$ cat config.mk
export PLATFORM = ihp-sg13g2
export DESIGN_NAME = doff_route
export DESIGN_NICKNAME = d
export VERILOG_FILES = /design/src/rtl/doff_pkg.sv /design/src/rtl/doff_guard_cnt.sv /design/src/rtl/doff_route.sv
export SDC_FILE = /design/constraint.sdc
export NUM_CORES = 1
export LEC_CHECK = 0
export ABC_CLOCK_PERIOD_IN_PS = 1500
export BUFFER_PORTS_ARGS = -buffer_cell sg13g2_buf_1
export CORE_MARGIN = 25
export CORE_UTILIZATION = 53
export DETAILED_ROUTE_END_ITERATION = 12
export PLACE_DENSITY = 0.77
export SKIP_CTS_REPAIR_TIMING = 1
export SLEW_MARGIN = 20
export SYNTH_ARGS = -nofsm -noshare
export SYNTH_HDL_FRONTEND = slang
export SYNTH_HIERARCHICAL = 1
export SYNTH_SLANG_ARGS = --single-unit
$ cat constraint.sdc
create_clock -name clk_sys -period 1.5 [get_ports clk_sys]
set_input_delay 0.15 -clock clk_sys [delete_from_list [all_inputs] [get_ports clk_sys]]
set_output_delay 0.15 -clock clk_sys [all_outputs]
set_load 0.02 [all_outputs]
$ cat src/rtl/doff_pkg.sv
// Shared constants for the dump-off routing and select blocks.
package doff_pkg;

   typedef enum logic [1:0] {
      ST_PARK  = 2'd0,
      ST_RUN   = 2'd1,
      ST_GUARD = 2'd2,
      ST_FAULT = 2'd3
   } doff_state_t;

   localparam logic [1:0] SEL_PARK = 2'd3;

endpackage

$ cat src/rtl/doff_guard_cnt.sv
// Loadable down-counter for the break-before-make dead time; done while at zero.
module doff_guard_cnt #(
   parameter int W = 4
) (
   input  logic         clk_sys,
   input  logic         rst,
   input  logic         load,
   input  logic [W-1:0] load_val,
   input  logic         en,
   output logic         done
);

   logic [W-1:0] cnt_q;

   always_ff @(posedge clk_sys or posedge rst) begin
      if (rst) begin
         cnt_q <= '0;
      end else if (load) begin
         cnt_q <= load_val;
      end else if (en && (cnt_q != '0)) begin
         cnt_q <= cnt_q - 1'b1;
      end
   end

   assign done = (cnt_q == '0);

endmodule

$ cat src/rtl/doff_route.sv
// Routes one dump-off command to one of three channel lines with break-before-make
// guard time on reselect and an on-time watchdog that latches a fault.
//
// state | meaning
// PARK  | nothing routed, all lines low
// RUN   | dumpoffin forwarded to the line selected by sel_cur
// GUARD | dead time after a select change, all lines low, busy high
// FAULT | watchdog tripped, all lines low until fault_clr with dumpoffin low
module doff_route
   import doff_pkg::*;
#(
   parameter int DEAD_CYC = 8,
   parameter int MAX_ON   = 4096,
   parameter int CNT_W    = 13
) (
   input  logic       clk_sys,
   input  logic       rst,
   input  logic [1:0] change,
   input  logic       dumpoffin,
   input  logic       fault_clr,
   output logic       dumpoff0,
   output logic       dumpoff1,
   output logic       dumpoff2,
   output logic [1:0] sel_cur,
   output logic       busy,
   output logic       fault
);

   localparam int GW = $clog2(DEAD_CYC + 1);
   localparam logic [GW-1:0]    GUARD_LD = GW'(DEAD_CYC - 1);
   localparam logic [CNT_W-1:0] ON_LIM   = CNT_W'(MAX_ON - 1);

   doff_state_t      state_q, state_d;
   logic [1:0]       target_q, target_d;
   logic [1:0]       sel_q, sel_d;
   logic [CNT_W-1:0] on_q, on_d;
   logic [2:0]       dout_q, dout_d;
   logic             g_load, g_en, g_done;
   logic             trip;

   doff_guard_cnt #(.W(GW)) u_guard (
      .clk_sys  (clk_sys),
      .rst      (rst),
      .load     (g_load),
      .load_val (GUARD_LD),
      .en       (g_en),
      .done     (g_done)
   );

   always_ff @(posedge clk_sys or posedge rst) begin
      if (rst) begin
         state_q  <= ST_PARK;
         target_q <= SEL_PARK;
         sel_q    <= SEL_PARK;
         on_q     <= '0;
         dout_q   <= '0;
      end else begin
         state_q  <= state_d;
         target_q <= target_d;
         sel_q    <= sel_d;
         on_q     <= on_d;
         dout_q   <= dout_d;
      end
   end

   // Trip on the cycle the line has been high MAX_ON times, so it drops right after.
   assign trip = (|dout_q) && (on_q >= ON_LIM);

   always_comb begin
      state_d  = state_q;
      target_d = target_q;
      sel_d    = sel_q;
      g_load   = 1'b0;
      g_en     = 1'b0;
      case (state_q)
         ST_PARK: begin
            if (change != SEL_PARK) begin
               state_d  = ST_GUARD;
               target_d = change;
               g_load   = 1'b1;
            end
         end
         ST_RUN: begin
            if (change != sel_q) begin
               state_d  = ST_GUARD;
               target_d = change;
               g_load   = 1'b1;
            end else if (trip) begin
               state_d = ST_FAULT;
            end
         end
         ST_GUARD: begin
            if (change != target_q) begin
               target_d = change;
               g_load   = 1'b1;
            end else if (g_done) begin
               sel_d   = target_q;
               state_d = (target_q == SEL_PARK) ? ST_PARK : ST_RUN;
            end else begin
               g_en = 1'b1;
            end
         end
         ST_FAULT: begin
            if (fault_clr && !dumpoffin) begin
               state_d  = ST_GUARD;
               target_d = change;
               g_load   = 1'b1;
            end
         end
         default: state_d = ST_PARK;
      endcase
   end

   always_comb begin
      logic fwd;
      fwd    = (state_q == ST_RUN) && (state_d == ST_RUN) && dumpoffin;
      dout_d = {fwd && (sel_q == 2'd2), fwd && (sel_q == 2'd1), fwd && (sel_q == 2'd0)};
      if ((state_d != ST_RUN) || !(|dout_q)) begin
         on_d = '0;
      end else if (on_q != {CNT_W{1'b1}}) begin
         on_d = on_q + 1'b1;
      end else begin
         on_d = on_q;
      end
   end

   always_comb begin
      busy     = (state_q == ST_GUARD);
      fault    = (state_q == ST_FAULT);
      sel_cur  = sel_q;
      dumpoff0 = dout_q[0];
      dumpoff1 = dout_q[1];
      dumpoff2 = dout_q[2];
   end

endmodule

==> key figures, run 1 <==
Clocking
  – CTS Buf Count: 5
  – Max Buffers Root-to-Sink: 2
  – CTS root buf: buf_2
  – Clock sinks: 26
  – Clk pin slew, worst setup/hold paths: 0.08 ns
  – Clock latency on the worst-skew pair: 0.21 ns
  – CTS tree: done
  – H-tree depth: 2

Drt
  – WL Metal2: 2210 um
  – Antenna Nets Post-Route: 0
  – Number of DRC markers in iteration 0: 86
  – WL final: 4070 um
  – DR DRC count: 0
  – Total number of vias: 1188
  – Pre-antenna DRT Iters: 4
  – Routed wl Metal3: 1720 um
  – Vias per cell: 6.42
  – Routed len/inst: 22.0 um
  – Routed length on Metal4: 133 um

Worst setup path
  – Critical path startpoint category: flip-flop
  – Setup crit end kind: flip-flop
  – Type of the worst setup path: flip-flop to flip-flop
  – Crit path DAT: 1.46 ns
  – Crit-path max FO: 4
  – FF-to-FF path depth: 7
  – Critical Path RT: 1.58 ns

Placed design
  – I/O Buffers: 12
  – DP Cell Count: 177
  – GP Congestion: 0.471
  – Dpl hpwl: 3240 um

Layout
  – Diode count: 0
  – Synth-to-layout area growth: 8.12%
  – Share of cells above drive strength 1: 0.0865
  – Filler cells: 272
  – Nets@finish: 191
  – Cell Count, Final, Fillers Out: 185

Pwr
  – Switching power: 0.402 mW
  – Maximum vdd ir drop: 4.44 mV
  – Internal: 1.28 mW
  – Pwr Density: 604 nW/um2
  – Final Total Pwr: 1.68 mW
  – LEAKAGE: 128 nW
  – Clock network power share: 0.130
  – Reg power frac: 0.666
  – Sw frac: 0.239
  – Power share of the combinational group: 0.205

Hold path
  – Type of the tightest min-delay check: input port to flip-flop
  – Hold-critical path depth: 3

Floorplan
  – Core area: 4700 um2
  – # Taps: 0
  – Die height: 120 um
  – Top Ports: 13
  – Die width: 120 um
  – Row cnt: 18
  – Die area: 14300 um2
  – Starting density of the core: 0.547

Global routing
  – Gr usage total: 0.0443
  – Antenna violations before repair: 0
  – GRT Residual Overflow: 0
  – Largest net degree at the start of global routing: 9
  – First-pass GRT wire length: 7050 um
  – Number of global-route vias before repair: 1202

Timing
  – Slew headroom: 0.910
  – Worst Tran Pin Value: 0.225 ns
  – Pins over their fanout limit: 0
  – Hold Fails Final Rpt: 0
  – Min cycle time layout: 1.38 ns
  – Period utilisation layout: 0.920
  – Max Slew Vio Count: 0
  – Final setup viols: 0
  – Fmax achieved: 725 MHz
  – Post-Route Skew: 0.0106 ns

Synth
  – Synth Area per Inst: 16.3 um2
  – Area leader, netlist: dfrbpq_1
  – Synth top cells by count: 26 x dfrbpq_1, 12 x and2_1, 12 x inv_1, 12 x nor2_1, 11 x nand2_1
  – Cell count after synthesis: 158
  – Ys Warns: 4
  – Sequential share of the synthesized area: 0.495
  – Ys flop type: dfrbpq_1
  – Top post-synthesis cells by area: dfrbpq_1 50%, and2_1 4.2%, mux2_1 3.5%
  – Synthesized flop and latch total: 26
  – Mapped Area: 2570 um2
  – Top-count cell post-synth: dfrbpq_1
  – Yosys top cell area share: 0.495
  – Library cells used by synthesis: 31

Outcome
  – Status: finished, final reports clean

Job
  – Max-cap violations: 0
stage by stage:
stage | setup slack [ns] | hold WS (ns) | area [um2] | TNS, ns | utilization
after floorplan | 0.134 | 0.259 | 2590 | 0 | -
after global placement | 0.180 | 0.276 | 2710 | 0 | 0.576
after detailed placement | 0.100 | 0.286 | 2710 | 0 | 0.576
after CTS | 0.0607 | 0.133 | 2770 | 0 | 0.588
after global routing | -0.00322 | 0.130 | 2780 | -0.00322 | 0.591
final | 0.120 | 0.137 | 2780 | 0 | 0.591
layout make-up:
type,instances,area [um2],share of cell area
timing repair buffer,19,142,0.0509
inverter,12,65.3,0.0235
multi-input combinational,117,1210,0.435
sequential,26,1280,0.460
clock buffer,5,45.4,0.0163
tie,4,29.0,0.0104
clock inverter,2,10.9,0.00392
metal layers:
metal	part of all wire	vias to the layer above	track usage
Metal3	0.42	32	0.0659
Metal2	0.54	539	0.116
Metal1	-	614	-
Metal5	0.0020	-	0
Metal4	0.033	3	0.000995
path summary, 6_finish.rpt:
kind                                               from                            to  slack [ns]
max                        u_guard/cnt_q[3]$_DFFE_PP0P_          on_q[11]$_DFFE_PP0P_        0.12
min                                           dumpoffin           dout_q[2]$_DFF_PP0_        0.14
max reg2reg                u_guard/cnt_q[3]$_DFFE_PP0P_          on_q[11]$_DFFE_PP0P_        0.12
min reg2reg                      sel_cur[1]$_DFFE_PP1P_           dout_q[2]$_DFF_PP0_        0.30
max in group asynchronous                           rst           on_q[3]$_DFFE_PP0P_        0.89
min in group asynchronous                           rst  u_guard/cnt_q[1]$_DFFE_PP0P_        0.21
sequential cells by signal, summed over array words and instances (netlist names):
register       cells
state_q            2
dout_q             3
sel_cur            2
target_q           2
u_guard/cnt_q      4
on_q              13
cells by family (layout without fill, tap and decap cells):
kind of cell | count (synthesis) | after routing | share of synthesized area
and+or+nand+nor | 83 | 83 | 0.314
DFF | 26 | 26 | 0.495
AOI/OAI and AO/OA | 25 | 25 | 0.0988
buffers and inverters | 13 | 38 | 0.0282
muxes | 5 | 5 | 0.0353
xor gates and xnor gates | 4 | 4 | 0.0226
other | 2 | 4 | 0.00565
worst max-delay path: stages, from the launching register on:
cell      delay, ns
dfrbpq_1       0.21
or4_1          0.26
inv_1          0.07
nand3b_1       0.10
nor3_2         0.12
a221oi_1       0.15
or2_2          0.19
nor4_1         0.14
power by group through the flow:
stage | sequential (mW) | combinational (mW) | clock, mW
finish | 1.12 | 0.344 | 0.218
global route | 1.13 | 0.386 | 0.253
CTS | 1.11 | 0.342 | 0.225
detailed placement | 1.13 | 0.339 | 0
global placement | 1.13 | 0.328 | 0
floorplan | 1.12 | 0.261 | 0
cells in the final DEF, fill, tap and decap left out, drive strengths merged:
cell type  Yosys  layout
nand3          5       5
and4           5       5
mux2           5       5
nor2b          7       7
nand4          2       2
or2            3       3
a22oi          2       2
nor3          10      10
and2          12      12
xnor2          4       4
nor2          12      12
tielo          1       1
o21ai          9       9
inv           12      14
nand3b         2       2
a21oi         11      11
and3           3       3
nand2b         5       5
dfrbpq        26      26
a221oi         1       1
nand2         11      11
buf            1      24
or4            3       3
a21o           2       2
nor4           2       2
or3            1       1
tiehi          1       3
No activity file was read; power rests on OpenSTA's default activity.
==> inputs of run 2 (changes only) <==
--- a/config.mk
+++ b/config.mk
@@ -10,7 +10,7 @@
 export CORE_MARGIN = 25
 export CORE_UTILIZATION = 53
 export DETAILED_ROUTE_END_ITERATION = 12
-export PLACE_DENSITY = 0.77
+export PLACE_DENSITY = 0.85
 export SKIP_CTS_REPAIR_TIMING = 1
 export SLEW_MARGIN = 20
 export SYNTH_ARGS = -nofsm -noshare
==> run 2 against run 1 <==
  * Sequential cell count unchanged
  * Final area increased by 2.0%
  * Via count increased by 3.5%
  * Hold slack about the same
  * Non-clock buffer count increased by 3
==> key figures, run 2 (synthesized netlist as in run 1, its figures left out) <==
Layout
  – Design Area, Final: 2840 um2 (+2.0%)
  – Synth-to-layout area growth: 10.3%
  – Most frequent cells in the layout: 24 x dfrbpq_1, 21 x buf_1, 14 x inv_1
  – Share of cells above drive strength 1: 0.0904 (+0.00394)
  – Most flops, register: on_q
  – Fin util: 0.603 (+0.0120)
  – Nets@finish: 194 (+1.6%)
  – Filler cells: 250 (-8.1%)
  – Diode count: 0 (unchanged)
  – Cell Count, Final, Fillers Out: 188 (+1.6%)
  – Max FFs per register: 13 (unchanged)
  – Most common cell after layout, fill and taps aside: dfrbpq_1
  – Biggest regs: on_q (13), u_guard/cnt_q (4), dout_q (3)

Drt
  – Number of DRC markers in iteration 0: 81 (-5.8%)
  – Routed len/inst: 23.9 um (+8.8%)
  – WL final: 4500 um (+11%)
  – DR DRC count: 0 (unchanged)
  – Vias per cell: 6.54 (+1.9%)
  – Antenna Nets Post-Route: 0 (unchanged)
  – Total number of vias: 1230 (+3.5%)
  – Pre-antenna DRT Iters: 4 (unchanged)

Worst setup path
  – Critical Path RT: 1.57 ns (about the same)
  – Max incr delay on CP: 0.24 ns (-0.02 ns)
  – Reg2reg end: on_q[9]$_DFFE_PP0P_
  – Critical path startpoint category: flip-flop
  – FF-to-FF path depth: 7 (unchanged)
  – Cell count along the critical path: 7 (unchanged)
  – Slowest CP cell: or4_1
  – R2R setup slack: 0.08 ns (-0.04 ns)
  – Crit path DAT: 1.48 ns (+0.02 ns)
  – R2R Path Start: u_guard/cnt_q[1]$_DFFE_PP0P_
  – Kind of cell adding the most delay to the critical path: simple AND/OR/NAND/NOR gates
  – Setup crit end kind: flip-flop
  – Crit-path max FO: 4 (unchanged)
  – Type of the worst setup path: flip-flop to flip-flop
  – Buf/Inv on CP: 1 (unchanged)
  – Cells along the critical path: or4_1 -> inv_1 -> nand3b_1 -> nor3_2 -> a221oi_1 -> or2_2 -> nor4_2

Pwr
  – Maximum vdd ir drop: 10.6 mV (+140%)
  – LEAKAGE: 127 nW (-0.47%)
  – Pwr Density: 599 nW/um2 (-0.90%)
  – Final Total Pwr: 1.70 mW (+1.1%)

Timing
  – Max Slew Vio Count: 0 (unchanged)
  – Total negative setup slack: 0 ns (unchanged)
  – Fmax achieved: 706 MHz (-2.5%)
  – Hold slack: 0.138 ns (+0.000213 ns)
  – Slew headroom: 0.897 (-0.0134)
  – Period utilisation layout: 0.944 (+0.0240)
  – Final setup viols: 0 (unchanged)
  – Hold Fails Final Rpt: 0 (unchanged)
  – Worst Tran Pin Value: 0.258 ns (+0.0336 ns)
  – Pins over their fanout limit: 0 (unchanged)
  – Post-Route Skew: 0.0172 ns (+0.00661 ns)
  – Min cycle time layout: 1.42 ns (+0.0360 ns)
  – Final worst slack: 0.0843 ns (-0.0360 ns)

Job
  – Max-cap violations: 0 (unchanged)

Floorplan
  – Starting density of the core: 0.547 (unchanged)
  – Top Ports: 13 (unchanged)
  – Die height: 120 um (unchanged)
  – # Taps: 0 (unchanged)
  – Row cnt: 18 (unchanged)
  – Die width: 120 um (unchanged)
  – Die area: 14300 um2 (unchanged)
  – Core area: 4700 um2 (unchanged)

Global routing
  – Number of global-route vias before repair: 1183 (-1.6%)
  – First-pass GRT wire length: 7060 um (+0.21%)
  – Antenna violations before repair: 0 (unchanged)
  – GRT Residual Overflow: 0 (unchanged)
  – Gr usage total: 0.0444 (+0.000144)
  – Largest net degree at the start of global routing: 9 (unchanged)

Clocking
  – Clock sinks: 26 (unchanged)
  – CTS root buf: buf_2
  – CTS Buf Count: 5 (unchanged)
  – Max Buffers Root-to-Sink: 2 (unchanged)
  – CTS tree: done
  – H-tree depth: 2 (unchanged)
  – Clock latency on the worst-skew pair: 0.22 ns (about the same)
  – Clk pin slew, worst setup/hold paths: 0.09 ns (about the same)

Hold path
  – Type of the tightest min-delay check: input port to flip-flop
  – WHS Endpoint: dout_q[2]$_DFF_PP0_
  – Hold-critical path depth: 3 (unchanged)
  – Hold_sp: dumpoffin

Placed design
  – DP Cell Count: 177 (unchanged)
  – Dpl hpwl: 3360 um (+3.9%)
  – GP Congestion: 0.458 (-2.8%)
  – I/O Buffers: 12 (unchanged)
  – Post-placement cell area: 2710 um2 (unchanged)
  – Pre-CTS setup slack: 0.0624 ns (-0.0379 ns)

Outcome
  – Status: finished, final reports clean
run 2: changes by cell type in the layout (fill, tap and decap cells not counted), sizes merged:
cell	previous run	this run
buf	24	27
run 2: area by class of cell:
class	count	area, um2	share of cell area
Sequential cell	26	1280	0.450
Multi-Input combinational cell	117	1230	0.434
Timing Repair Buffer	22	176	0.0621
Inverter	12	65.3	0.0230
Clock buffer	5	45.4	0.0160
Tie cell	4	29.0	0.0102
Clock inverter	2	10.9	0.00384
run 2: tightest hold or removal path: stages:
cell and delay (ns):
buf_1 0.06, nand3_1 0.06, nor3_1 0.04
run 2: worst max-delay path by stage:
| stage | start | endpoint | slack [ns] |
|---|---|---|---|
| floorplan | u_guard/cnt_q[1]$_DFFE_PP0P_ | on_q[5]$_DFFE_PP0P_ | 0.13 |
| global placement | u_guard/cnt_q[1]$_DFFE_PP0P_ | on_q[5]$_DFFE_PP0P_ | 0.13 |
| detailed placement | u_guard/cnt_q[1]$_DFFE_PP0P_ | on_q[5]$_DFFE_PP0P_ | 0.06 |
| CTS | u_guard/cnt_q[1]$_DFFE_PP0P_ | on_q[5]$_DFFE_PP0P_ | 0.01 |
| global route | u_guard/cnt_q[1]$_DFFE_PP0P_ | on_q[11]$_DFFE_PP0P_ | -0.01 |
| finish | u_guard/cnt_q[1]$_DFFE_PP0P_ | on_q[9]$_DFFE_PP0P_ | 0.08 |
run 2: report_power, final:
part / internal, mW / switching (mW) / total (mW)
Combinational: 0.160 / 0.208 / 0.368
Sequential: 1.06 / 0.0579 / 1.11
Clock: 0.0713 / 0.146 / 0.217
Total: 1.29 / 0.412 / 1.70
run 2: routing by layer:
layer | share of wire | GRT usage | wire length [um]
Metal5 | 0 | 0 | 0
Metal4 | 0.034 | 0 | 151
Metal3 | 0.39 | 0.0636 | 1770
Metal2 | 0.57 | 0.121 | 2580
==> inputs of run 3 (changes only) <==
--- a/config.mk
+++ b/config.mk
@@ -11,6 +11,7 @@
 export CORE_UTILIZATION = 53
 export DETAILED_ROUTE_END_ITERATION = 12
 export PLACE_DENSITY = 0.85
+export SETUP_SLACK_MARGIN = 0.5
 export SKIP_CTS_REPAIR_TIMING = 1
 export SLEW_MARGIN = 20
 export SYNTH_ARGS = -nofsm -noshare
==> run 3 against run 2 <==
  * Core utilization is 3.1 points higher
  * Clock skew fell by 0.013 ns
  * Sequential share of layout area down 1.7 points
  * Final cell count grew 4.3%
  * Sequential power barely moved
  * Clock-buffer cell count is the same
  * Combinational power up 9.2%
==> key figures, run 3 (synthesized netlist as in run 1, its figures left out) <==
Placed design
  – Post-placement cell area: 2770 um2 (+2.1%)
  – I/O Buffers: 12 (unchanged)
  – GP Congestion: 0.484 (+5.7%)
  – Dpl hpwl: 3190 um (-5.1%)

Clocking
  – Clock sinks: 26 (unchanged)
  – CTS Buf Count: 5 (unchanged)
  – Max Buffers Root-to-Sink: 2 (unchanged)
  – H-tree depth: 2 (unchanged)
  – CTS root buf: buf_2
  – Clk pin slew, worst setup/hold paths: 0.07 ns (-0.02 ns)
  – Clock latency on the worst-skew pair: 0.20 ns (-0.02 ns)
  – CTS tree: done

Layout
  – Synth-to-layout area growth: 16.0%
  – Most common cell after layout, fill and taps aside: buf_1
  – Max FFs per register: 13 (unchanged)
  – Share of cells above drive strength 1: 0.204 (+0.114)
  – Most frequent cells in the layout: 27 x buf_1, 15 x dfrbpq_1, 13 x inv_1
  – Area occupied by multi-input gates: 1280 um2 (+4.3%)
  – Nets@finish: 202 (+4.1%)
  – Most flops, register: on_q
  – Filler cells: 225 (-10%)
  – Design Area, Final: 2980 um2 (+5.2%)
  – Diode count: 0 (unchanged)
  – Register area: 1290 um2 (+1.3%)
  – Biggest regs: on_q (13), u_guard/cnt_q (4), dout_q (3)

Worst setup path
  – Crit path DAT: 1.38 ns (-0.10 ns)
  – Slowest CP cell: or4_1
  – Max incr delay on CP: 0.22 ns (-0.02 ns)
  – Setup crit end kind: flip-flop
  – Cells along the critical path: or4_1 -> inv_2 -> nand3b_1 -> nor3_2 -> buf_1 -> o21ai_1 -> or2_2 -> nor4_2
  – Critical path startpoint category: flip-flop
  – Critical Path RT: 1.57 ns (about the same)
  – Buf/Inv on CP: 2 (+1)
  – Kind of cell adding the most delay to the critical path: simple AND/OR/NAND/NOR gates
  – Type of the worst setup path: flip-flop to flip-flop
  – Crit-path max FO: 4 (unchanged)

Global routing
  – Largest net degree at the start of global routing: 9 (unchanged)
  – Number of global-route vias before repair: 1150 (-2.8%)
  – Gr usage total: 0.0420 (-0.00245)
  – Antenna violations before repair: 0 (unchanged)
  – GRT Residual Overflow: 0 (unchanged)
  – First-pass GRT wire length: 6710 um (-5.0%)

Drt
  – DR DRC count: 0 (unchanged)
  – Routed len/inst: 21.5 um (-10%)
  – Pre-antenna DRT Iters: 4 (unchanged)
  – Total number of vias: 1196 (-2.8%)
  – WL Metal2: 2380 um (-7.7%)
  – Antenna Nets Post-Route: 0 (unchanged)
  – Vias per cell: 6.10 (-6.7%)
  – Routed length on Metal4: 115 um (-24%)
  – Number of DRC markers in iteration 0: 65 (-20%)
  – WL final: 4210 um (-6.4%)
  – Routed wl Metal3: 1720 um (-2.9%)

Timing
  – Hold Fails Final Rpt: 0 (unchanged)
  – Min cycle time layout: 1.31 ns (-0.101 ns)
  – Post-Route Skew: 0.00455 ns (-0.0126 ns)
  – Worst Tran Pin Value: 0.228 ns (-0.0299 ns)
  – Pins over their fanout limit: 0 (unchanged)
  – Period utilisation layout: 0.876 (-0.0673)
  – Fmax achieved: 761 MHz (+7.7%)
  – Max Slew Vio Count: 0 (unchanged)
  – Final setup viols: 0 (unchanged)
  – Slew headroom: 0.909 (+0.0119)
  – Total negative setup slack: 0 ns (unchanged)
  – RSZ-0062 raised after global routing: yes

Pwr
  – Sw frac: 0.239 (-0.00363)
  – Maximum vdd ir drop: 5.90 mV (-44%)
  – Pwr Density: 583 nW/um2 (-2.7%)
  – LEAKAGE: 124 nW (-2.4%)
  – Internal: 1.32 mW (+2.8%)
  – Switching power: 0.416 mW (+0.82%)
  – Clock network power share: 0.118 (-0.010)
  – Power share of the combinational group: 0.231 (+0.014)
  – Reg power frac: 0.650 (-0.005)

Floorplan
  – Die height: 120 um (unchanged)
  – Top Ports: 13 (unchanged)
  – # Taps: 0 (unchanged)
  – Starting density of the core: 0.547 (unchanged)
  – Core area: 4700 um2 (unchanged)
  – Row cnt: 18 (unchanged)
  – Die width: 120 um (unchanged)
  – Die area: 14300 um2 (unchanged)

Outcome
  – Status: finished, final reports clean

Job
  – Max-cap violations: 0 (unchanged)

Hold path
  – Type of the tightest min-delay check: input port to flip-flop
[run 3: cell count changes in the layout (fill, tap and decap cells not counted), sizes merged]
cell	change
buf	+8
[run 3: power by group through the flow]
stage,Sequential [mW],Clock [mW],Combinational [mW]
after detailed placement,1.13,0,0.352
after global routing,1.14,0.239,0.445
after global placement,1.13,0,0.342
after floorplan,1.11,0,0.271
final,1.13,0.205,0.402
after CTS,1.11,0.213,0.354
[run 3: per-layer routing]
layer / vias up / GRT usage / part of all wire
Metal5: - / 0 / 0
Metal4: 0 / 0 / 0.027
Metal3: 25 / 0.0631 / 0.41
Metal2: 537 / 0.110 / 0.57
Metal1: 634 / - / -
[run 3: worst register-to-register path: stages, from the launching register on]
cell and delay (ns):
dfrbpq_2 0.20, or4_1 0.23, inv_2 0.04, nand3b_1 0.10, nor3_2 0.12, buf_1 0.10
o21ai_1 0.09, or2_2 0.19, nor4_2 0.13
[run 3: final cells by class]
| cell class | count | area share |
|---|---|---|
| Clock buffer | 5 | 0.0152 |
| Clock inverter | 2 | 0.00365 |
| Tie cell | 4 | 0.00973 |
| Sequential cell | 26 | 0.434 |
| Multi-Input combinational cell | 117 | 0.431 |
| Timing Repair Buffer | 30 | 0.0846 |
| Inverter | 12 | 0.0225 |
[run 3: final timing paths]
path                       depth (start not counted)  slack (ns)                         start                      endpoint
min in group asynchronous                          2        0.23                           rst  u_guard/cnt_q[1]$_DFFE_PP0P_
max in group asynchronous                          3        0.95                           rst           on_q[0]$_DFFE_PP0P_
setup reg to reg                                   8        0.19  u_guard/cnt_q[2]$_DFFE_PP0P_           on_q[9]$_DFFE_PP0P_
setup / recovery                                   8        0.19  u_guard/cnt_q[2]$_DFFE_PP0P_           on_q[9]$_DFFE_PP0P_
hold reg to reg                                    1        0.28        sel_cur[0]$_DFFE_PP1P_           dout_q[1]$_DFF_PP0_
hold / removal                                     3        0.15                     dumpoffin           dout_q[0]$_DFF_PP0_
[run 3: metrics by stage]
stage / std cells / worst slack, ns / hold WS, ns / power [mW] / util
final: 196 / 0.185 / 0.153 / 1.74 / 0.634
after global routing: 196 / 0.0650 / 0.151 / 1.82 / 0.634
after CTS: 185 / 0.0743 / 0.146 / 1.68 / 0.600
after detailed placement: 178 / 0.0993 / 0.270 / 1.48 / 0.588
after global placement: 178 / 0.163 / 0.273 / 1.47 / 0.588
after floorplan: 160 / 0.171 / 0.257 / 1.39 / -
